This design was run with a modified .lib file in place of the original IHP SG13G2 PDK's. Gate delays, capacitances and power were changed (see the excerpt below), so these are not the results of the original IHP SG13G2. The PDK's .lef, .gds and wire RC files are unchanged.

$ cat src/rtl/mem_bus_if.sv
// mem_bus_if
//   Data-memory bus interface for the five-stage RISC-V pipeline. Turns the
//   MEM stage load/store request into a single-outstanding valid/ready
//   transaction, stalls the pipeline until the access completes and returns
//   aligned, sign/zero-extended load data.
//
//   Optional feature: define MEM_BUS_TIMEOUT_EN to compile in the WAIT-state
//   timeout counter and bus_err generation. Without it WAIT exits only on
//   bus_ack, bus_err is tied low and TIMEOUT is unused.
//
// Ports
//   clk, rst           clock (rising edge), asynchronous active-low reset
//   req_read/req_write MEM-stage load/store request (write wins if both)
//   req_addr           byte address
//   req_wdata          store data in the low bits
//   req_funct3         RISC-V funct3 (size / signedness)
//   mem_stall          combinational pipeline hold
//   rsp_valid          one-cycle completion pulse
//   rsp_rdata          extended load data, held until the next completion
//   misalign           one-cycle pulse for a rejected misaligned access
//   bus_err            one-cycle pulse with rsp_valid on a timed-out access
//   bus_valid/ready    request handshake (bus_valid registered)
//   bus_we, bus_addr   write flag, word-aligned address
//   bus_wdata, bus_be  lane-replicated store data, byte enables
//   bus_ack, bus_rdata completion strobe and read data
module mem_bus_if #(
  parameter int unsigned TIMEOUT = 255
) (
  input  logic        clk,
  input  logic        rst,
  input  logic        req_read,
  input  logic        req_write,
  input  logic [31:0] req_addr,
  input  logic [31:0] req_wdata,
  input  logic [2:0]  req_funct3,
  output logic        mem_stall,
  output logic        rsp_valid,
  output logic [31:0] rsp_rdata,
  output logic        misalign,
  output logic        bus_err,
  output logic        bus_valid,
  input  logic        bus_ready,
  output logic        bus_we,
  output logic [31:0] bus_addr,
  output logic [31:0] bus_wdata,
  output logic [3:0]  bus_be,
  input  logic        bus_ack,
  input  logic [31:0] bus_rdata
);

  typedef enum logic [1:0] {
    S_IDLE,
    S_REQ,
    S_WAIT,
    S_DONE
  } state_e;

  state_e      state_q, state_d;
  logic        valid_q, valid_d;
  logic        we_q, we_d;
  logic [31:0] addr_q, addr_d;
  logic [31:0] wdata_q, wdata_d;
  logic [3:0]  be_q, be_d;
  logic [2:0]  f3_q, f3_d;
  logic [1:0]  lane_q, lane_d;
  logic        rsp_valid_q, rsp_valid_d;
  logic [31:0] rdata_q, rdata_d;
  logic        misalign_q, misalign_d;

`ifdef MEM_BUS_TIMEOUT_EN
  localparam logic [7:0] CntLast = 8'(TIMEOUT - 1);
  logic [7:0]  cnt_q, cnt_d;
  logic        err_q, err_d;
`endif

  // Request decode
  logic        req_any;
  logic        size_byte;
  logic        size_half;
  logic        misaligned;
  logic        new_req;
  logic [3:0]  be_new;
  logic [31:0] wdata_new;

  // Load extraction
  logic [15:0] sh;
  logic [31:0] ext;

  // Store and load size tables differ: funct3 4/5 are LBU/LHU for loads but
  // fall into the "treat as word" bucket for stores.
  always_comb begin
    req_any = req_read | req_write;
    if (req_write) begin
      size_byte = (req_funct3 == 3'd0);
      size_half = (req_funct3 == 3'd1);
    end else begin
      size_byte = (req_funct3 == 3'd0) || (req_funct3 == 3'd4);
      size_half = (req_funct3 == 3'd1) || (req_funct3 == 3'd5);
    end

    if (size_byte) begin
      misaligned = 1'b0;
    end else if (size_half) begin
      misaligned = req_addr[0];
    end else begin
      misaligned = (req_addr[1:0] != 2'b00);
    end

    new_req = req_any && (state_q == S_IDLE) && !misaligned;

    if (size_byte) begin
      be_new = 4'b0001 << req_addr[1:0];
    end else if (size_half) begin
      be_new = 4'b0011 << req_addr[1:0];
    end else begin
      be_new = 4'hF;
    end

    if (!req_write) begin
      wdata_new = '0;
    end else if (size_byte) begin
      wdata_new = {4{req_wdata[7:0]}};
    end else if (size_half) begin
      wdata_new = {2{req_wdata[15:0]}};
    end else begin
      wdata_new = req_wdata;
    end
  end

  always_comb begin
    sh = 16'(bus_rdata >> {lane_q, 3'b000});
    case (f3_q)
      3'd0:    ext = {{24{sh[7]}}, sh[7:0]};
      3'd1:    ext = {{16{sh[15]}}, sh};
      3'd4:    ext = {24'd0, sh[7:0]};
      3'd5:    ext = {16'd0, sh};
      default: ext = bus_rdata;
    endcase
  end

  // Next-state and datapath
  always_comb begin
    state_d     = state_q;
    valid_d     = valid_q;
    we_d        = we_q;
    addr_d      = addr_q;
    wdata_d     = wdata_q;
    be_d        = be_q;
    f3_d        = f3_q;
    lane_d      = lane_q;
    rdata_d     = rdata_q;
    rsp_valid_d = 1'b0;
    misalign_d  = req_any && (state_q == S_IDLE) && misaligned;
`ifdef MEM_BUS_TIMEOUT_EN
    cnt_d       = cnt_q;
    err_d       = 1'b0;
`endif

    case (state_q)
      S_IDLE: begin
        if (new_req) begin
          state_d = S_REQ;
          valid_d = 1'b1;
          we_d    = req_write;
          addr_d  = {req_addr[31:2], 2'b00};
          be_d    = be_new;
          wdata_d = wdata_new;
          f3_d    = req_funct3;
          lane_d  = req_addr[1:0];
        end
      end
      S_REQ: begin
        // bus_valid is always high here, so bus_ready alone completes the handshake.
        if (bus_ready) begin
          state_d = S_WAIT;
          valid_d = 1'b0;
`ifdef MEM_BUS_TIMEOUT_EN
          cnt_d   = '0;
`endif
        end
      end
      S_WAIT: begin
        if (bus_ack) begin
          state_d     = S_DONE;
          rsp_valid_d = 1'b1;
          rdata_d     = we_q ? '0 : ext;
        end
`ifdef MEM_BUS_TIMEOUT_EN
        else if (cnt_q == CntLast) begin
          state_d     = S_DONE;
          rsp_valid_d = 1'b1;
          rdata_d     = '0;
          err_d       = 1'b1;
        end else begin
          cnt_d = cnt_q + 8'd1;
        end
`endif
      end
      S_DONE: begin
        // Request inputs are still asserted here; returning to IDLE without
        // looking at them keeps the access from being issued twice.
        state_d = S_IDLE;
      end
      default: begin
        state_d = S_IDLE;
      end
    endcase
  end

  always_ff @(posedge clk or negedge rst) begin
    if (!rst) begin
      state_q     <= S_IDLE;
      valid_q     <= 1'b0;
      we_q        <= 1'b0;
      addr_q      <= '0;
      wdata_q     <= '0;
      be_q        <= '0;
      f3_q        <= '0;
      lane_q      <= '0;
      rsp_valid_q <= 1'b0;
      rdata_q     <= '0;
      misalign_q  <= 1'b0;
    end else begin
      state_q     <= state_d;
      valid_q     <= valid_d;
      we_q        <= we_d;
      addr_q      <= addr_d;
      wdata_q     <= wdata_d;
      be_q        <= be_d;
      f3_q        <= f3_d;
      lane_q      <= lane_d;
      rsp_valid_q <= rsp_valid_d;
      rdata_q     <= rdata_d;
      misalign_q  <= misalign_d;
    end
  end

`ifdef MEM_BUS_TIMEOUT_EN
  always_ff @(posedge clk or negedge rst) begin
    if (!rst) begin
      cnt_q <= '0;
      err_q <= 1'b0;
    end else begin
      cnt_q <= cnt_d;
      err_q <= err_d;
    end
  end

  assign bus_err = err_q;
`else
  assign bus_err = 1'b0;
`endif

  assign mem_stall = new_req | (state_q == S_REQ) | (state_q == S_WAIT);
  assign rsp_valid = rsp_valid_q;
  assign rsp_rdata = rdata_q;
  assign misalign  = misalign_q;
  assign bus_valid = valid_q;
  assign bus_we    = we_q;
  assign bus_addr  = addr_q;
  assign bus_wdata = wdata_q;
  assign bus_be    = be_q;

endmodule

$ cat config.mk
export PLATFORM = ihp-sg13g2
export DESIGN_NAME = mem_bus_if
export DESIGN_NICKNAME = d
export VERILOG_FILES = /design/src/rtl/mem_bus_if.sv
export SDC_FILE = /design/constraint.sdc
export NUM_CORES = 1
export LEC_CHECK = 0
export BUFFER_PORTS_ARGS = -buffer_cell sg13g2_buf_2
export CAP_MARGIN = 10
export CORE_UTILIZATION = 47
export DETAILED_ROUTE_END_ITERATION = 16
export LIB_FILES = /design/modified/sg13g2_stdcell_typ_1p20V_25C.lib
export PLACE_DENSITY = 0.8
export SETUP_SLACK_MARGIN = 0.2
export SYNTH_ARGS = -nofsm -noshare
export SYNTH_HDL_FRONTEND = slang
export SYNTH_SLANG_ARGS = --single-unit
$ cat constraint.sdc
create_clock -name clk -period 1 [get_ports clk]
set_input_delay 0.15 -clock clk [delete_from_list [all_inputs] [get_ports clk]]
set_output_delay 0.15 -clock clk [all_outputs]
set_load 0.02 [all_outputs]
$ cat ihp-sg13g2_excerpts/config.mk
# Excerpt of ihp-sg13g2/config.mk
# The design's config.mk overrides what is set with ?=.
export DONT_USE_CELLS += \
sg13g2_lgcp_1 \
sg13g2_sighold \
sg13g2_slgcp_1 \
sg13g2_dfrbp_2
export IO_PLACER_V ?= Metal2
export IO_PLACER_H ?= Metal3
export CORE_MARGIN ?= 17.5
export PLACE_DENSITY ?= 0.65
export MIN_ROUTING_LAYER    ?= Metal2
export MAX_ROUTING_LAYER    ?= Metal5
$ cat ihp-sg13g2_excerpts/tech.lef
# Excerpt of ihp-sg13g2/lef/sg13g2_tech.lef
LAYER Metal2
  TYPE ROUTING ;
  DIRECTION VERTICAL ;
  PITCH 0.48 ;
  WIDTH 0.20 ;
END Metal2
LAYER Metal3
  TYPE ROUTING ;
  DIRECTION HORIZONTAL ;
  PITCH 0.42 ;
  WIDTH 0.20 ;
END Metal3
LAYER Metal4
  TYPE ROUTING ;
  DIRECTION VERTICAL ;
  PITCH 0.48 ;
  WIDTH 0.20 ;
END Metal4
LAYER Metal5
  TYPE ROUTING ;
  DIRECTION HORIZONTAL ;
  PITCH 0.42 ;
  WIDTH 0.20 ;
END Metal5
# Excerpt of ihp-sg13g2/lef/sg13g2_stdcell.lef
SITE CoreSite
  CLASS CORE ;
  SIZE 0.48 BY 3.78 ;
END CoreSite
$ cat ihp-sg13g2_excerpts/setRC.tcl
# Excerpt of ihp-sg13g2/setRC.tcl
# Resistance in kohm and capacitance in pF, per um of wire. Final timing uses extracted values instead.
set_layer_rc -layer Metal2 -resistance 2.53519E-03 -capacitance 1.69121E-04
set_layer_rc -layer Metal3 -resistance 1.54329E-03 -capacitance 1.82832E-04
set_layer_rc -layer Metal4 -resistance 6.31424E-04 -capacitance 1.66454E-04
set_layer_rc -layer Metal5 -resistance 6.84051E-04 -capacitance 8.57431E-05
set_wire_rc -signal -resistance 2.07259E-03 -capacitance 1.73072E-04
set_wire_rc -clock -resistance 2.48603E-03 -capacitance 1.44812E-04
$ cat ihp-sg13g2_excerpts/modified/cells.lib
/* modified .lib: these are not the original PDK's values */
/* An excerpt, not the whole library; the values are the modified ones that the flow read. Cells:
   for some kinds of gate, the type with the most total area after synthesis of run 1. Some cells of
   the worst setup path after synthesis of run 1 are included. Some of that path's arcs have their
   delay table, with only the index points near the path's slews and loads. Where several tables fit
   an arc's edges, the slowest sets its delay; tables that set no delay on this path are left out.
   Further tables are examples, with their first few index points only. Everything else is left out.
   */
/* /design/modified/sg13g2_stdcell_typ_1p20V_25C.lib (modified) */
library (sg13g2_stdcell_typ_1p20V_25C) {
  delay_model : table_lookup;
  capacitive_load_unit (1,pf);
  leakage_power_unit : "1pW";
  time_unit : "1ns";
  voltage_unit : "1V";
  input_threshold_pct_fall : 50;
  input_threshold_pct_rise : 50;
  nom_voltage : 1.2;
  output_threshold_pct_fall : 50;
  output_threshold_pct_rise : 50;
  slew_lower_threshold_pct_fall : 20;
  slew_lower_threshold_pct_rise : 20;
  slew_upper_threshold_pct_fall : 80;
  slew_upper_threshold_pct_rise : 80;
  power_lut_template (POWER_7x7ds1) {
    variable_1 : input_transition_time;
    variable_2 : total_output_net_capacitance;
  }
  lu_table_template (TIMING_DELAY_7x7ds1) {
    variable_1 : input_net_transition;
    variable_2 : total_output_net_capacitance;
  }
  power_lut_template (passive_POWER_7x1ds1) {
    variable_1 : input_transition_time;
  }
  cell (sg13g2_a21o_1) {
    area : 12.7008;
    pin (X) {
      direction : "output";
      function : "((A1*A2)+B1)";
      timing () {
        related_pin : "A2";
        timing_sense : positive_unate;
        timing_type : combinational;
        when : "!B1";
        cell_rise (TIMING_DELAY_7x7ds1) {
          index_1 ("0.0186, 0.0966");
          index_2 ("0.001, 0.0234");
          values ( \
            "0.113486, 0.208073", \
            "0.158001, 0.253155" \
          );
        }
      }
    }
    pin (A1) {
      direction : "input";
      capacitance : 0.00285346;
    }
    pin (A2) {
      direction : "input";
      capacitance : 0.00294771;
    }
    pin (B1) {
      direction : "input";
      capacitance : 0.00276321;
    }
  }
  cell (sg13g2_a22oi_1) {
    area : 10.8486;
    cell_leakage_power : 263.844;
    pin (Y) {
      direction : "output";
      function : "!((A1*A2)+(B1*B2))";
    }
    pin (A1) {
      direction : "input";
      capacitance : 0.00325879;
    }
    pin (A2) {
      direction : "input";
      capacitance : 0.00325047;
    }
    pin (B1) {
      direction : "input";
      capacitance : 0.00318976;
    }
    pin (B2) {
      direction : "input";
      capacitance : 0.00316616;
    }
  }
  cell (sg13g2_and2_1) {
    area : 9.072;
    cell_leakage_power : 172.013;
    pin (X) {
      direction : "output";
      function : "(A*B)";
      timing () {
        related_pin : "A";
        timing_sense : positive_unate;
        timing_type : combinational;
        cell_rise (TIMING_DELAY_7x7ds1) {
          index_1 ("0.0186, 0.0966, 0.174");
          index_2 ("0.001, 0.0234");
          values ( \
            "0.0543639, 0.110767", \
            "0.0807595, 0.137961", \
            "0.098081, 0.15596" \
          );
        }
      }
    }
    pin (A) {
      direction : "input";
      capacitance : 0.00279682;
    }
    pin (B) {
      direction : "input";
      capacitance : 0.00278973;
    }
  }
  cell (sg13g2_buf_16) {
    area : 45.36;
    cell_leakage_power : 2064.23;
    pin (X) {
      direction : "output";
      function : "A";
      internal_power () {
        related_pin : "A";
        rise_power (POWER_7x7ds1) {
          index_1 ("0.0186, 0.0966, 0.174");
          index_2 ("0.001, 0.3744, 0.624");
          values ( \
            "0.140635, 0.156504, 0.157561", \
            "0.138424, 0.149438, 0.153093", \
            "0.140676, 0.147024, 0.148118" \
          );
        }
      }
    }
    pin (A) {
      direction : "input";
      capacitance : 0.0150039;
    }
  }
  cell (sg13g2_buf_4) {
    area : 14.5152;
    pin (X) {
      direction : "output";
      function : "A";
      timing () {
        related_pin : "A";
        timing_sense : positive_unate;
        timing_type : combinational;
        cell_rise (TIMING_DELAY_7x7ds1) {
          index_1 ("0.0186, 0.0966");
          index_2 ("0.001, 0.0936, 0.156");
          values ( \
            "0.0659023, 0.136219, 0.177159", \
            "0.104683, 0.176099, 0.216827" \
          );
        }
      }
    }
    pin (A) {
      direction : "input";
      capacitance : 0.00325789;
    }
  }
  cell (sg13g2_buf_8) {
    area : 23.5872;
    pin (X) {
      direction : "output";
      function : "A";
      timing () {
        related_pin : "A";
        timing_sense : positive_unate;
        timing_type : combinational;
        cell_rise (TIMING_DELAY_7x7ds1) {
          index_1 ("0.0186, 0.0966, 0.174");
          index_2 ("0.001, 0.1872");
          values ( \
            "0.0519595, 0.119701", \
            "0.087121, 0.155956", \
            "0.109997, 0.180658" \
          );
        }
      }
    }
    pin (A) {
      direction : "input";
      capacitance : 0.00753789;
    }
  }
  cell (sg13g2_dfrbpq_1) {
    area : 48.9888;
    cell_leakage_power : 806.615;
    pin (Q) {
      direction : "output";
      function : "IQ";
      timing () {
        related_pin : "CLK";
        timing_sense : non_unate;
        timing_type : rising_edge;
        cell_rise (TIMING_DELAY_7x7ds1) {
          index_1 ("0.0186, 0.0966, 0.174");
          index_2 ("0.001, 0.0234");
          values ( \
            "0.162564, 0.230418", \
            "0.201638, 0.27009", \
            "0.228334, 0.29666" \
          );
        }
      }
    }
    pin (CLK) {
      direction : "input";
      capacitance : 0.00276968;
      internal_power () {
        rise_power (passive_POWER_7x1ds1) {
          index_1 ("0.0186, 0.0966");
          values ( \
            "0.0182272, 0.0175898" \
          );
        }
      }
    }
    pin (D) {
      direction : "input";
      capacitance : 0.00141962;
    }
    pin (RESET_B) {
      direction : "input";
      capacitance : 0.00508666;
    }
    ff (IQ,IQN) {
      clear : "RESET_B'";
      clocked_on : "CLK";
      next_state : "D";
    }
  }
  cell (sg13g2_inv_1) {
    area : 5.4432;
    cell_leakage_power : 62.3732;
    pin (Y) {
      direction : "output";
      function : "!(A)";
      timing () {
        related_pin : "A";
        timing_sense : negative_unate;
        timing_type : combinational;
        cell_rise (TIMING_DELAY_7x7ds1) {
          index_1 ("0.0186, 0.0966, 0.174");
          index_2 ("0.001, 0.0234, 0.039");
          values ( \
            "0.0180969, 0.0747093, 0.112761", \
            "0.0350534, 0.112094, 0.151661", \
            "0.0435242, 0.141706, 0.185889" \
          );
        }
      }
    }
    pin (A) {
      direction : "input";
      capacitance : 0.00260938;
    }
  }
  cell (sg13g2_mux2_1) {
    area : 18.144;
    cell_leakage_power : 485.288;
    pin (X) {
      direction : "output";
      function : "(!S*A0)+(S*A1)";
      timing () {
        related_pin : "A0";
        timing_sense : positive_unate;
        timing_type : combinational;
        cell_rise (TIMING_DELAY_7x7ds1) {
          index_1 ("0.0186, 0.0966, 0.174");
          index_2 ("0.001, 0.0234");
          values ( \
            "0.0660981, 0.125182", \
            "0.0958103, 0.155173", \
            "0.116029, 0.176139" \
          );
        }
      }
      internal_power () {
        related_pin : "S";
        rise_power (POWER_7x7ds1) {
          index_1 ("0.0186, 0.0966, 0.174");
          index_2 ("0.001, 0.0234, 0.039");
          values ( \
            "0.0102568, 0.0106868, 0.0107179", \
            "0.0101535, 0.0105618, 0.0106278", \
            "0.0101183, 0.0104465, 0.0105162" \
          );
        }
      }
    }
    pin (A0) {
      direction : "input";
      capacitance : 0.00241908;
    }
    pin (A1) {
      direction : "input";
      capacitance : 0.00250961;
    }
    pin (S) {
      direction : "input";
      capacitance : 0.00439377;
    }
  }
  cell (sg13g2_nand2_1) {
    area : 7.2576;
    cell_leakage_power : 90.9951;
    pin (Y) {
      direction : "output";
      function : "!(A*B)";
    }
    pin (A) {
      direction : "input";
      capacitance : 0.00308795;
    }
    pin (B) {
      direction : "input";
      capacitance : 0.00318659;
    }
  }
  cell (sg13g2_nand2_2) {
    area : 10.8864;
    pin (Y) {
      direction : "output";
      function : "!(A*B)";
      timing () {
        related_pin : "B";
        timing_sense : negative_unate;
        timing_type : combinational;
        cell_fall (TIMING_DELAY_7x7ds1) {
          index_1 ("0.0186, 0.0966");
          index_2 ("0.001, 0.0468, 0.078");
          values ( \
            "0.0462849, 0.183795, 0.275554", \
            "0.0791506, 0.234811, 0.327558" \
          );
        }
      }
    }
    pin (A) {
      direction : "input";
      capacitance : 0.00598303;
    }
    pin (B) {
      direction : "input";
      capacitance : 0.00611305;
    }
  }
  cell (sg13g2_nand3_1) {
    area : 9.072;
    pin (Y) {
      direction : "output";
      function : "!(A*B*C)";
      timing () {
        related_pin : "A";
        timing_sense : negative_unate;
        timing_type : combinational;
        cell_fall (TIMING_DELAY_7x7ds1) {
          index_1 ("0.0186, 0.0966, 0.174");
          index_2 ("0.001, 0.0234");
          values ( \
            "0.0606228, 0.248735", \
            "0.0958004, 0.299572", \
            "0.118174, 0.348214" \
          );
        }
      }
    }
    pin (A) {
      direction : "input";
      capacitance : 0.00308135;
    }
    pin (B) {
      direction : "input";
      capacitance : 0.00322015;
    }
    pin (C) {
      direction : "input";
      capacitance : 0.00318771;
    }
  }
  cell (sg13g2_nor2_1) {
    area : 7.2576;
    cell_leakage_power : 141.799;
    pin (Y) {
      direction : "output";
      function : "!(A+B)";
      timing () {
        related_pin : "A";
        timing_sense : negative_unate;
        timing_type : combinational;
        cell_rise (TIMING_DELAY_7x7ds1) {
          index_1 ("0.0186, 0.0966, 0.174");
          index_2 ("0.001, 0.0234, 0.039");
          values ( \
            "0.0364947, 0.150438, 0.228546", \
            "0.0570812, 0.177515, 0.255885", \
            "0.0682672, 0.201141, 0.280511" \
          );
        }
      }
    }
    pin (A) {
      direction : "input";
      capacitance : 0.00282783;
    }
    pin (B) {
      direction : "input";
      capacitance : 0.00271473;
    }
  }
  cell (sg13g2_o21ai_1) {
    area : 9.072;
    cell_leakage_power : 134.238;
    pin (Y) {
      direction : "output";
      function : "!((A1+A2)*B1)";
      timing () {
        related_pin : "A1";
        timing_sense : negative_unate;
        timing_type : combinational;
        cell_rise (TIMING_DELAY_7x7ds1) {
          index_1 ("0.0186, 0.0966");
          index_2 ("0.001, 0.0234, 0.039");
          values ( \
            "0.0554784, 0.18561, 0.274717", \
            "0.0791391, 0.212507, 0.301848" \
          );
        }
      }
    }
    pin (A1) {
      direction : "input";
      capacitance : 0.00306811;
    }
    pin (A2) {
      direction : "input";
      capacitance : 0.00303995;
    }
    pin (B1) {
      direction : "input";
      capacitance : 0.00292076;
    }
  }
  cell (sg13g2_or4_1) {
    area : 14.5152;
    cell_leakage_power : 110.457;
    pin (X) {
      direction : "output";
      function : "(A+B+C+D)";
      timing () {
        related_pin : "A";
        timing_sense : positive_unate;
        timing_type : combinational;
        cell_rise (TIMING_DELAY_7x7ds1) {
          index_1 ("0.0186, 0.0966");
          index_2 ("0.001, 0.0234");
          values ( \
            "0.068901, 0.139935", \
            "0.112843, 0.18372" \
          );
        }
      }
    }
    pin (A) {
      direction : "input";
      capacitance : 0.00297603;
    }
    pin (B) {
      direction : "input";
      capacitance : 0.00287172;
    }
    pin (C) {
      direction : "input";
      capacitance : 0.00283405;
    }
    pin (D) {
      direction : "input";
      capacitance : 0.00273963;
    }
  }
  cell (sg13g2_tielo) {
    area : 7.2576;
    cell_leakage_power : 60.7404;
    pin (L_LO) {
      direction : "output";
      function : "0";
    }
  }
}
The following results are with the modified .lib, not the original.
# The excerpt's cells in the synthesized netlist of run 1
# synth_cells_by_type
lib_cell	n	total_area_um2
dfrbpq_1	109	5339.8
mux2_1	97	1760.0
buf_16	8	362.9
a22oi_1	28	303.8
nand2_1	36	261.3
o21ai_1	27	244.9
nor2_1	20	145.2
nand2_2	12	130.6
a21o_1	9	114.3
and2_1	11	99.8
nand3_1	11	99.8
inv_1	18	98.0
buf_8	4	94.3
buf_4	4	58.1
or4_1	3	43.5
tielo	1	7.3
types not in the excerpt (16)	102	1021.5
all cells	500	10185.0

# Cell delays on the worst setup path before layout of run 1
# OpenSTA, ideal clock, no wires.
# synth_path_start
path_kind	input-to-output
input_arrival_ns	0.1500
# synth_path_arcs
lib_cell	arc	edge_in_out	in_slew_ns	load_pF	cell_delay_ns
a21o_1	A2 -> X	rise -> rise	0.0000	0.0034	0.1130
buf_4	A -> X	rise -> rise	0.0398	0.0322	0.1002
nand2_2	B -> Y	rise -> fall	0.0459	0.0123	0.0932
a21oi_2	A1 -> Y	fall -> rise	0.0813	0.0077	0.1114
buf_8	A -> X	rise -> rise	0.0834	0.1131	0.1225
buf_16	A -> X	rise -> rise	0.0653	0.0417	0.0806
nand3_1	A -> Y	rise -> fall	0.0246	0.0200	0.2239
# synth_capture
t_arrival_ns	0.9947
required_time_ns	0.8500
setup_slack_ns	-0.1447

The following results are with the modified .lib, not the original.
==> flow_metrics.py, run 1 <==
metrics = {
    "synthesis": {
        "ys_seq_area_frac": 0.5243,
        "synth_most_common_cell": "dfrbpq_1",
        "syn_inst": 500,
        "yosysUniqueCellTypes": 32,
        "yosys.area.top_type": "dfrbpq_1",
        "netlist_area_um2": 10190,
        "syn_area_per_cell_um2": 20.37,
        "ys_ff_latch": 109,
        "synth_area_leaders": "dfrbpq_1, mux2_1, buf_16",
        "synth_commonest_cells": "dfrbpq_1, mux2_1, nand2_1",
        "synth_ff_type": "dfrbpq_1",
        "ys_warn_count": 1,
        "yosysTopAreaCellShare": 0.5243,
    },
    "placed_design": {
        "dp_cells": 783,
        "portBuffers": 207,
        "post-dp-hpwl_um": 20100,
        "post-place-ws_ns": -0.3834,
        "place_congestion": 0.6056,
        "postPlaceCellArea_um2": 12560,
    },
    "timing": {
        "clock_skew_ns": 0.002878,
        "slew_headroom": 0.9092,
        "slew_viol_final": 0,
        "setup_viol": 103,
        "max_freq_mhz": 777.3,
        "layout_min_cycle_time_ns": 1.286,
        "rsz0062_at_grt": "yes",
        "hold_viol": 0,
        "fanout_violations": 1,
        "worst_slack_ns": -0.2864,
        "worst_pin_slew_ns": 0.2277,
        "fin_hold_ws_ns": 0.05450,
        "finalCritPeriodShare": 1.286,
    },
    "cts": {
        "root_buffer": "buf_8",
        "cts_sinks": 109,
        "cts_buffers": 17,
        "clk_latency_ns": 0.25,
        "cts_tree": "built",
        "htreeDepth": 4,
        "ctsLongestPathBuffers": 2,
        "path_clk_slew_ns": 0.03,
    },
    "critical_path": {
        "cp-end-kind": "output port",
        "cpLargestDelayFamily": "simple AND/OR/NAND/NOR gates",
        "cp_slowest_stage_delay_ns": 0.19,
        "required_ns": 0.85,
        "cpMaxStageDelayCell": "dfrbpq_2",
        "critical_path_class": "reg2out",
        "path_buf_inv": 2,
        "cp_max_fo": 4,
        "r2r_setup_slack_ns": -0.28,
        "worstPathArrival_ns": 1.14,
        "start_kind": "flip-flop",
        "cp_cell_sequence": "or2_2, nor3_2, a21oi_2, buf_8, nand3_1, buf_2",
    },
    "power_and_ir_drop": {
        "p_seq_frac": 0.499,
        "clkPwrFrac": 0.202,
        "leakage_nw": 714.0,
        "comb_power_share": 0.299,
        "swShare": 0.1765,
        "power_density_nw_per_um2": 2128,
        "ir_drop_mv": 22.89,
        "internal_power_mw": 24.51,
        "net-switching-power_mw": 5.254,
    },
    "floorplanning": {
        "start_util": 0.4828,
        "die_h_um": 182.2,
        "rows": 38,
        "die_w_um": 182.2,
        "die_area_um2": 33200,
        "core_area_um2": 21100,
        "ios": 211,
        "taps": 0,
    },
    "final_layout": {
        "syn_to_final_growth_pct": 37.35,
        "fin_area_um2": 13990,
        "fillCellCount": 964,
        "layoutNonFillerInstCount": 830,
        "multi_input_area_um2": 4048,
        "final_util": 0.6631,
        "n_antenna_cell": 0,
        "regArea_um2": 5345,
        "nets": 923,
        "drive_above_1_share": 0.3916,
    },
    "route": {
        "num_vias": 4928,
        "drt_iter0_drc": 353,
        "route.detailed.drc": 0,
        "ant_nets": 0,
        "wirelength_um": 25010,
        "first_pass_iters": 6,
        "wire_per_inst_um": 30.13,
        "viasPerCell": 5.937,
    },
    "global_route": {
        "grt_pass1_vias": 5223,
        "grt_use_total": 0.09830,
        "grt-ovfl-total": 0,
        "antenna_found_initial": 0,
        "grt_pass1_wl_um": 37310,
        "grt_max_degree": 17,
    },
    "outcome": {
        "status": "complete, but fails checks",
        "violations": "fanout limit, setup timing",
    },
    "min_path": {
        "holdCritPathClass": "in2reg",
    },
    "run": {
        "maxCapViolCount": 0,
    },
}
## cell type report
| type | count | share of cell area |
|---|---|---|
| Timing Repair Buffer | 340 | 0.2570 |
| Tie cell | 3 | 0.001556 |
| Clock buffer | 28 | 0.05927 |
| Inverter | 20 | 0.009597 |
| Clock inverter | 3 | 0.001167 |
| Multi-Input combinational cell | 327 | 0.2893 |
| Sequential cell | 109 | 0.3821 |
## final timing paths
check,depth (start not counted),end,startpoint
worst min-delay path,2,bus_valid,bus_ready
max in group asynchronous,3,bus_addr[18],rst
worst max-delay path,6,mem_stall,state_q[0]
min in group asynchronous,1,bus_wdata[25],rst
worst min register to register,2,bus_be[2],bus_be[2]
worst max register to register,9,rsp_rdata[25],state_q[0]
## metrics by stage
stage                     TNS (ns)  total power [mW]
final                       -17.05             29.77
after global routing        -25.29             30.62
after CTS                   -19.44             29.64
after detailed placement    -24.17             23.13
after global placement      -19.57             22.88
after floorplan             -3.462             19.79
## repair_timing
item                                    in CTS  in global routing
endpoints found under the setup margin     110                110
resized for setup                           36                 20
hold buffers                                 0                  0
hold endpoints to repair                     0                  0
pin swaps                                   24                 21
setup buffers                               13                  3
## state kept, by name, indices dropped and copies added (netlist names)
signal,count
bus_valid,1
bus_wdata,32
misalign,1
rsp_rdata,32
bus_addr,30
bus_be,4
f3_q,3
lane_q,2
rsp_valid,1
bus_we,1
state_q,2
## routing by layer
| metal | vias up | track usage | wire (µm) |
|---|---|---|---|
| Metal1 | 2497 | - | - |
| Metal2 | 2292 | 0.2506 | 13290 |
| Metal3 | 136 | 0.1530 | 10950 |
| Metal4 | 3 | 0.0004052 | 760 |
| Metal5 | - | 0 | 12 |
## power groups by stage
stage | Sequential, mW | Clock, mW | Combinational (mW)
6_report | 14.9 | 6.01 | 8.91
5_1_grt | 15.0 | 6.22 | 9.39
4_1_cts | 14.9 | 6.06 | 8.70
3_5_place_dp | 14.9 | 0 | 8.20
3_3_place_gp | 14.9 | 0 | 8.01
2_1_floorplan | 15.7 | 0 | 4.05
## cell families after synthesis
| family | Yosys count | share of synthesized area |
|---|---|---|
| AND/OR/NAND/NOR | 127 | 0.1108 |
| flip-flops | 109 | 0.5243 |
| AO/OA/AOI/OAI | 102 | 0.1054 |
| multiplexers | 98 | 0.1765 |
| buffers and inverters | 63 | 0.08230 |
| other | 1 | 0.0007126 |
## layout by cell type (no fill, tap or decap), drive strengths merged, types with 9 or more instances in the layout
master  netlist  final
nor2b        10     10
buf          43    368
o21ai        27     27
nor3         13     13
inv          20     23
a22oi        28     28
a21o          9      9
a221oi       10     10
nand3        11     11
mux2         97     97
dfrbpq      109    109
nand2        48     48
and2         11     11
a21oi        28     28
nor2         20     20
Note: power is estimated with default switching activity, not from simulation.
==> inputs of run 2 (changes only) <==
==> constraint.sdc (replaced) <==
create_clock -name clk -period 1 [get_ports clk]
set_input_delay 0.15 -clock clk [delete_from_list [all_inputs] [get_ports clk]]
set_output_delay 0.15 -clock clk [all_outputs]
set_load 0.005 [all_outputs]
The following results are with the modified .lib, not the original.
==> run 2 against run 1 <==
  * The run still ends with fanout limit, setup timing unresolved
  * First-iteration DRC count is 8.2% higher
  * Core utilization is 2.7 points higher
  * Clock skew up 0.0068 ns
  * Count of clock-buffer cells in the layout stayed put
  * Combinational power about the same
  * Sequential share of layout area shrank 1.5 points
  * Routed wire length grew 1.6%
  * Clock power about the same
  * Final area up 4.1%
  * Die area did not move
  * Critical endpoint is now bus_addr[6]
  * Largest cell class unchanged
  * Largest power group unchanged
  * Highest routed layer is now Metal4
==> flow_metrics.py, run 2 (synthesis results as in run 1) <==
metrics = {
    "outcome": {
        "status": "complete, but fails checks",
        "violations": "fanout limit, setup timing",
    },
    "critical_path": {
        "critical_path_class": "reg2reg",
        "required_ns": 1.13,
        "cp_max_fo": 8,
        "start_kind": "flip-flop",
        "r2r-start": "state_q[0]",
        "r2r_end": "bus_addr[6]",
        "cp-end-kind": "flip-flop",
        "r2r_setup_slack_ns": -0.28,
        "worstPathArrival_ns": 1.41,
        "reg2reg_depth": 10,
        "cp_cell_sequence": "or2_2, nor3_2, a21oi_2, buf_1, buf_1, buf_2, buf_8, buf_16, buf_8, mux2_1",
        "path_buf_inv": 6,
        "cpMaxStageDelayCell": "dfrbpq_2",
        "cpLargestDelayFamily": "buffers and inverters",
        "cp_slowest_stage_delay_ns": 0.19,
    },
    "global_route": {
        "grt_use_total": 0.1005,
        "grt_max_degree": 17,
        "antenna_found_initial": 0,
        "grt-ovfl-total": 0,
        "use_metal2": 0.2498,
        "grtUsagemetal4": 0.004593,
        "grt_busiest_layer": "Metal2",
        "metal3_usage": 0.1580,
        "grt_pass1_vias": 5310,
        "grt_pass1_wl_um": 38020,
    },
    "floorplanning": {
        "taps": 0,
        "die_area_um2": 33200,
        "die_h_um": 182.2,
        "rows": 38,
        "start_util": 0.4828,
        "die_w_um": 182.2,
        "ios": 211,
        "core_area_um2": 21100,
    },
    "final_layout": {
        "fillCellCount": 930,
        "final_common_cell": "buf_2",
        "mostFrequentLayoutCells": "buf_2, dfrbpq_1, mux2_1",
        "n_antenna_cell": 0,
        "nets": 941,
        "final_util": 0.6906,
        "drive_above_1_share": 0.3903,
        "fin_area_um2": 14570,
        "syn_to_final_growth_pct": 43.03,
    },
    "cts": {
        "ctsLongestPathBuffers": 2,
        "htreeDepth": 4,
        "cts_sinks": 109,
        "cts_tree": "built",
        "path_clk_slew_ns": 0.03,
        "root_buffer": "buf_8",
        "cts_buffers": 17,
        "hold_buffers": 0,
        "clk_latency_ns": 0.26,
    },
    "placed_design": {
        "post-dp-hpwl_um": 20120,
        "portBuffers": 207,
        "postPlaceCellArea_um2": 12720,
        "place_congestion": 0.6066,
    },
    "run": {
        "maxCapViolCount": 0,
    },
    "route": {
        "first_pass_iters": 4,
        "route.detailed.drc": 0,
        "ant_nets": 0,
        "drt_iter0_drc": 382,
        "wire_per_inst_um": 29.96,
        "num_vias": 4956,
        "viasPerCell": 5.844,
        "wirelength_um": 25400,
    },
    "timing": {
        "fanout_violations": 1,
        "worst_slack_ns": -0.2762,
        "fin_setup_tns_ns": -21.68,
        "slew_headroom": 0.9014,
        "clock_skew_ns": 0.009696,
        "hold_viol": 0,
        "finalCritPeriodShare": 1.276,
        "rsz0062_at_grt": "yes",
        "max_freq_mhz": 783.6,
        "setup_viol": 104,
        "worst_pin_slew_ns": 0.2473,
        "slew_viol_final": 0,
        "layout_min_cycle_time_ns": 1.276,
    },
    "min_path": {
        "holdCritPathClass": "in2reg",
        "hold_end": "bus_valid",
        "hold_start": "bus_ready",
        "holdPathStages": 2,
    },
    "power_and_ir_drop": {
        "ir_drop_mv": 24.44,
        "power_density_nw_per_um2": 2044,
        "report.power.total_mw": 29.78,
        "leakage_nw": 699.8,
    },
}
run 2: final cells by class:
cell class                 instances  area [µm²]  share of cell area
clock buffer                      28       829.2             0.05691
clock inverter                     3       16.33            0.001121
inverter                          20       134.3            0.009215
multi-input combinational        327        4033              0.2768
sequential                       109        5345              0.3669
tie                                3       21.77            0.001494
timing repair buffer             358        4189              0.2875
run 2: layer usage:
| layer | part of all wire | up-vias | wire, µm |
|---|---|---|---|
| Metal4 | 0.036 | 0 | 908 |
| Metal5 | 0 | - | 0 |
| Metal1 | - | 2540 | - |
| Metal2 | 0.52 | 2307 | 13310 |
| Metal3 | 0.44 | 109 | 11190 |
run 2: worst max-delay path by stage:
stage                  startpoint             to  slack (ns)  depth (start not counted)
finish                 state_q[0]    bus_addr[6]       -0.28                         10
global route           state_q[1]      mem_stall       -0.36                          6
CTS                    state_q[1]      mem_stall       -0.26                          6
detailed placement  req_funct3[2]    bus_addr[6]       -0.38                          9
global placement    req_funct3[2]   bus_wdata[0]       -0.20                          8
floorplan              state_q[0]  rsp_rdata[16]       -0.04                          7
run 2: what timing repair did:
action,4_1_cts,5_1_grt
endpoints found under the setup margin,110,110
resized for setup,56,21
pin swaps,35,12
setup buffers,21,5
run 2: stage by stage:
| step | worst slack (ns) | instances | hold WS (ns) |
|---|---|---|---|
| 2_1_floorplan | -0.03796 | 502 | 0.2330 |
| 3_3_place_gp | -0.2020 | 790 | 0.2883 |
| 3_5_place_dp | -0.3837 | 791 | 0.2879 |
| 4_1_cts | -0.2557 | 843 | 0.02002 |
| 5_1_grt | -0.3616 | 848 | 0.03145 |
| 6_report | -0.2762 | 848 | 0.04565 |
run 2: power by group:
part	internal, mW	switching [mW]
clock	4.82	1.19
sequential	14.1	0.711
combinational	6.44	2.48
==> inputs of run 3 (changes only) <==
==> config.mk (replaced) <==
export PLATFORM = ihp-sg13g2
export DESIGN_NAME = mem_bus_if
export DESIGN_NICKNAME = d
export VERILOG_FILES = /design/src/rtl/mem_bus_if.sv
export SDC_FILE = /design/constraint.sdc
export NUM_CORES = 1
export LEC_CHECK = 0
export BUFFER_PORTS_ARGS = -buffer_cell sg13g2_buf_4
export CAP_MARGIN = 10
export CORE_UTILIZATION = 47
export DETAILED_ROUTE_END_ITERATION = 16
export LIB_FILES = /design/modified/sg13g2_stdcell_typ_1p20V_25C.lib
export PLACE_DENSITY = 0.79
export SETUP_SLACK_MARGIN = 0.2
export SYNTH_ARGS = -nofsm -noshare
export SYNTH_HDL_FRONTEND = slang
export SYNTH_SLANG_ARGS = --single-unit
export TNS_END_PERCENT = 30
The following results are with the modified .lib, not the original.
==> run 3 against run 2 <==
  * The flow still finishes with violations (fanout limit, setup timing)
  * Die area stayed put
  * Non-clock buffer count shrank 11
  * Final cell count fell by 1.2%
  * Core utilization up 1.6 points
  * Fmax down 0.36%
  * Global-route usage up 0.091 points
==> flow_metrics.py, run 3 (synthesis results as in run 1) <==
metrics = {
    "route": {
        "viasPerCell": 5.928,
        "wl_metal4_um": 651,
        "drt_iter0_drc": 310,
        "ant_nets": 0,
        "wirelength_metal2_um": 13230,
        "first_pass_iters": 5,
        "wirelength_um": 25110,
        "num_vias": 4968,
        "wl_metal3_um": 11220,
        "wire_per_inst_um": 29.96,
        "route.detailed.drc": 0,
    },
    "power_and_ir_drop": {
        "report.power.total_mw": 30.13,
        "internal_power_mw": 25.81,
        "swShare": 0.1432,
        "p_seq_frac": 0.495,
        "leakage_nw": 686.4,
        "clkPwrFrac": 0.201,
        "comb_power_share": 0.305,
        "net-switching-power_mw": 4.313,
        "power_density_nw_per_um2": 2021,
        "ir_drop_mv": 19.90,
    },
    "floorplanning": {
        "core_area_um2": 21100,
        "die_h_um": 182.2,
        "die_area_um2": 33200,
        "rows": 38,
        "start_util": 0.4828,
        "ios": 211,
        "taps": 0,
        "die_w_um": 182.2,
    },
    "critical_path": {
        "cpLargestDelayFamily": "buffers and inverters",
        "cp-end-kind": "flip-flop",
        "cp_slowest_stage_delay_ns": 0.19,
        "start_kind": "flip-flop",
        "cpMaxStageDelayCell": "dfrbpq_2",
        "cp_max_fo": 3,
        "cp_common_cell": "buf_1",
        "critical_path_class": "reg2reg",
        "path_buf_inv": 8,
        "required_ns": 1.12,
        "cp_cell_sequence": "or2_2, nor3_2, buf_1, buf_2, buf_2, buf_1, buf_1, buf_1, buf_1, buf_2, nand3_1, o21ai_1",
        "worstPathArrival_ns": 1.40,
    },
    "global_route": {
        "grt_pass1_vias": 5283,
        "grt-ovfl-total": 0,
        "antenna_found_initial": 0,
        "grt_max_degree": 17,
        "grt_pass1_wl_um": 38130,
        "grt_use_total": 0.1014,
    },
    "cts": {
        "root_buffer": "buf_8",
        "clk_latency_ns": 0.26,
        "hold_buffers": 0,
        "htreeDepth": 4,
        "cts_sinks": 109,
        "ctsLongestPathBuffers": 2,
        "path_clk_slew_ns": 0.03,
        "cts_buffers": 17,
        "cts_tree": "built",
    },
    "placed_design": {
        "post-place-ws_ns": -0.2350,
        "place_congestion": 0.6003,
        "portBuffers": 207,
        "post-dp-hpwl_um": 20540,
    },
    "outcome": {
        "violations": "fanout limit, setup timing",
        "status": "complete, but fails checks",
    },
    "min_path": {
        "holdCritPathClass": "in2reg",
    },
    "timing": {
        "layout_min_cycle_time_ns": 1.281,
        "rsz0062_at_grt": "yes",
        "clock_skew_ns": 0.005254,
        "setup_viol": 101,
        "worst_slack_ns": -0.2808,
        "slew_headroom": 0.9101,
        "fanout_violations": 1,
        "hold_viol": 0,
        "worst_pin_slew_ns": 0.2253,
        "max_freq_mhz": 780.7,
        "finalCritPeriodShare": 1.281,
        "slew_viol_final": 0,
    },
    "final_layout": {
        "syn_to_final_growth_pct": 46.31,
        "final_common_cell": "buf_4",
        "drive_above_1_share": 0.3723,
        "mostFrequentLayoutCells": "buf_4, dfrbpq_1, mux2_1",
        "n_antenna_cell": 0,
        "final_util": 0.7064,
        "fillCellCount": 919,
        "regArea_um2": 5345,
        "nets": 930,
        "multi_input_area_um2": 4042,
    },
    "run": {
        "maxCapViolCount": 0,
    },
}
==> run 3: worst reg2reg max path: cells and delay by family (launching register included) <==
kind            cells  stage delay [ns]
buf+inv             8             0.53
simple gates        3             0.38
flops               1             0.19
compound gates      1             0.05
==> run 3: what timing repair did <==
item	CTS	global route
pin swaps	19	8
setup endpoints to repair	110	110
gates resized for setup	31	5
setup buffers	11	0
==> run 3: power groups by stage <==
stage	Sequential (mW)	Combinational [mW]	Clock, mW
after floorplan	14.8	3.77	0
after global placement	14.9	8.61	0
after detailed placement	15.0	8.78	0
after CTS	14.9	9.19	6.11
after global routing	15.1	9.66	6.27
final	14.9	9.18	6.04
==> run 3: layout make-up <==
cell class / instances / area share
sequential: 109 / 0.3587
timing repair buffer: 347 / 0.3039
multi-input combinational: 327 / 0.2712
clock buffer: 29 / 0.05612
inverter: 20 / 0.007548
tie: 3 / 0.001461
clock inverter: 3 / 0.001096
==> run 3: final timing paths <==
path	startpoint	slack, ns	end	depth (start not counted)
worst min register to register	bus_be[2]	0.30	bus_be[2]	2
worst max-delay path	state_q[0]	-0.28	bus_be[2]	12
worst max register to register	state_q[0]	-0.28	bus_be[2]	12
max in group asynchronous	rst	0.38	bus_addr[27]	4
min in group asynchronous	rst	0.10	bus_wdata[23]	1
worst min-delay path	req_addr[13]	0.06	bus_addr[13]	2
==> run 3: through the flow <==
step	TNS [ns]	cells	area, µm²	hold slack [ns]
floorplan	-2.306	502	10210	0.2330
global placement	-16.24	794	13750	0.2895
detailed placement	-19.95	795	13760	0.2965
CTS	-13.14	838	14890	0.04508
global route	-20.82	838	14900	0.02613
finish	-12.47	838	14900	0.06434
==> run 3: routing by layer <==
metal	vias to the layer above	part of all wire	GRT usage
Metal5	-	0	0
Metal1	2534	-	-
Metal4	0	0.026	0
Metal2	2296	0.53	0.2598
Metal3	138	0.45	0.1570
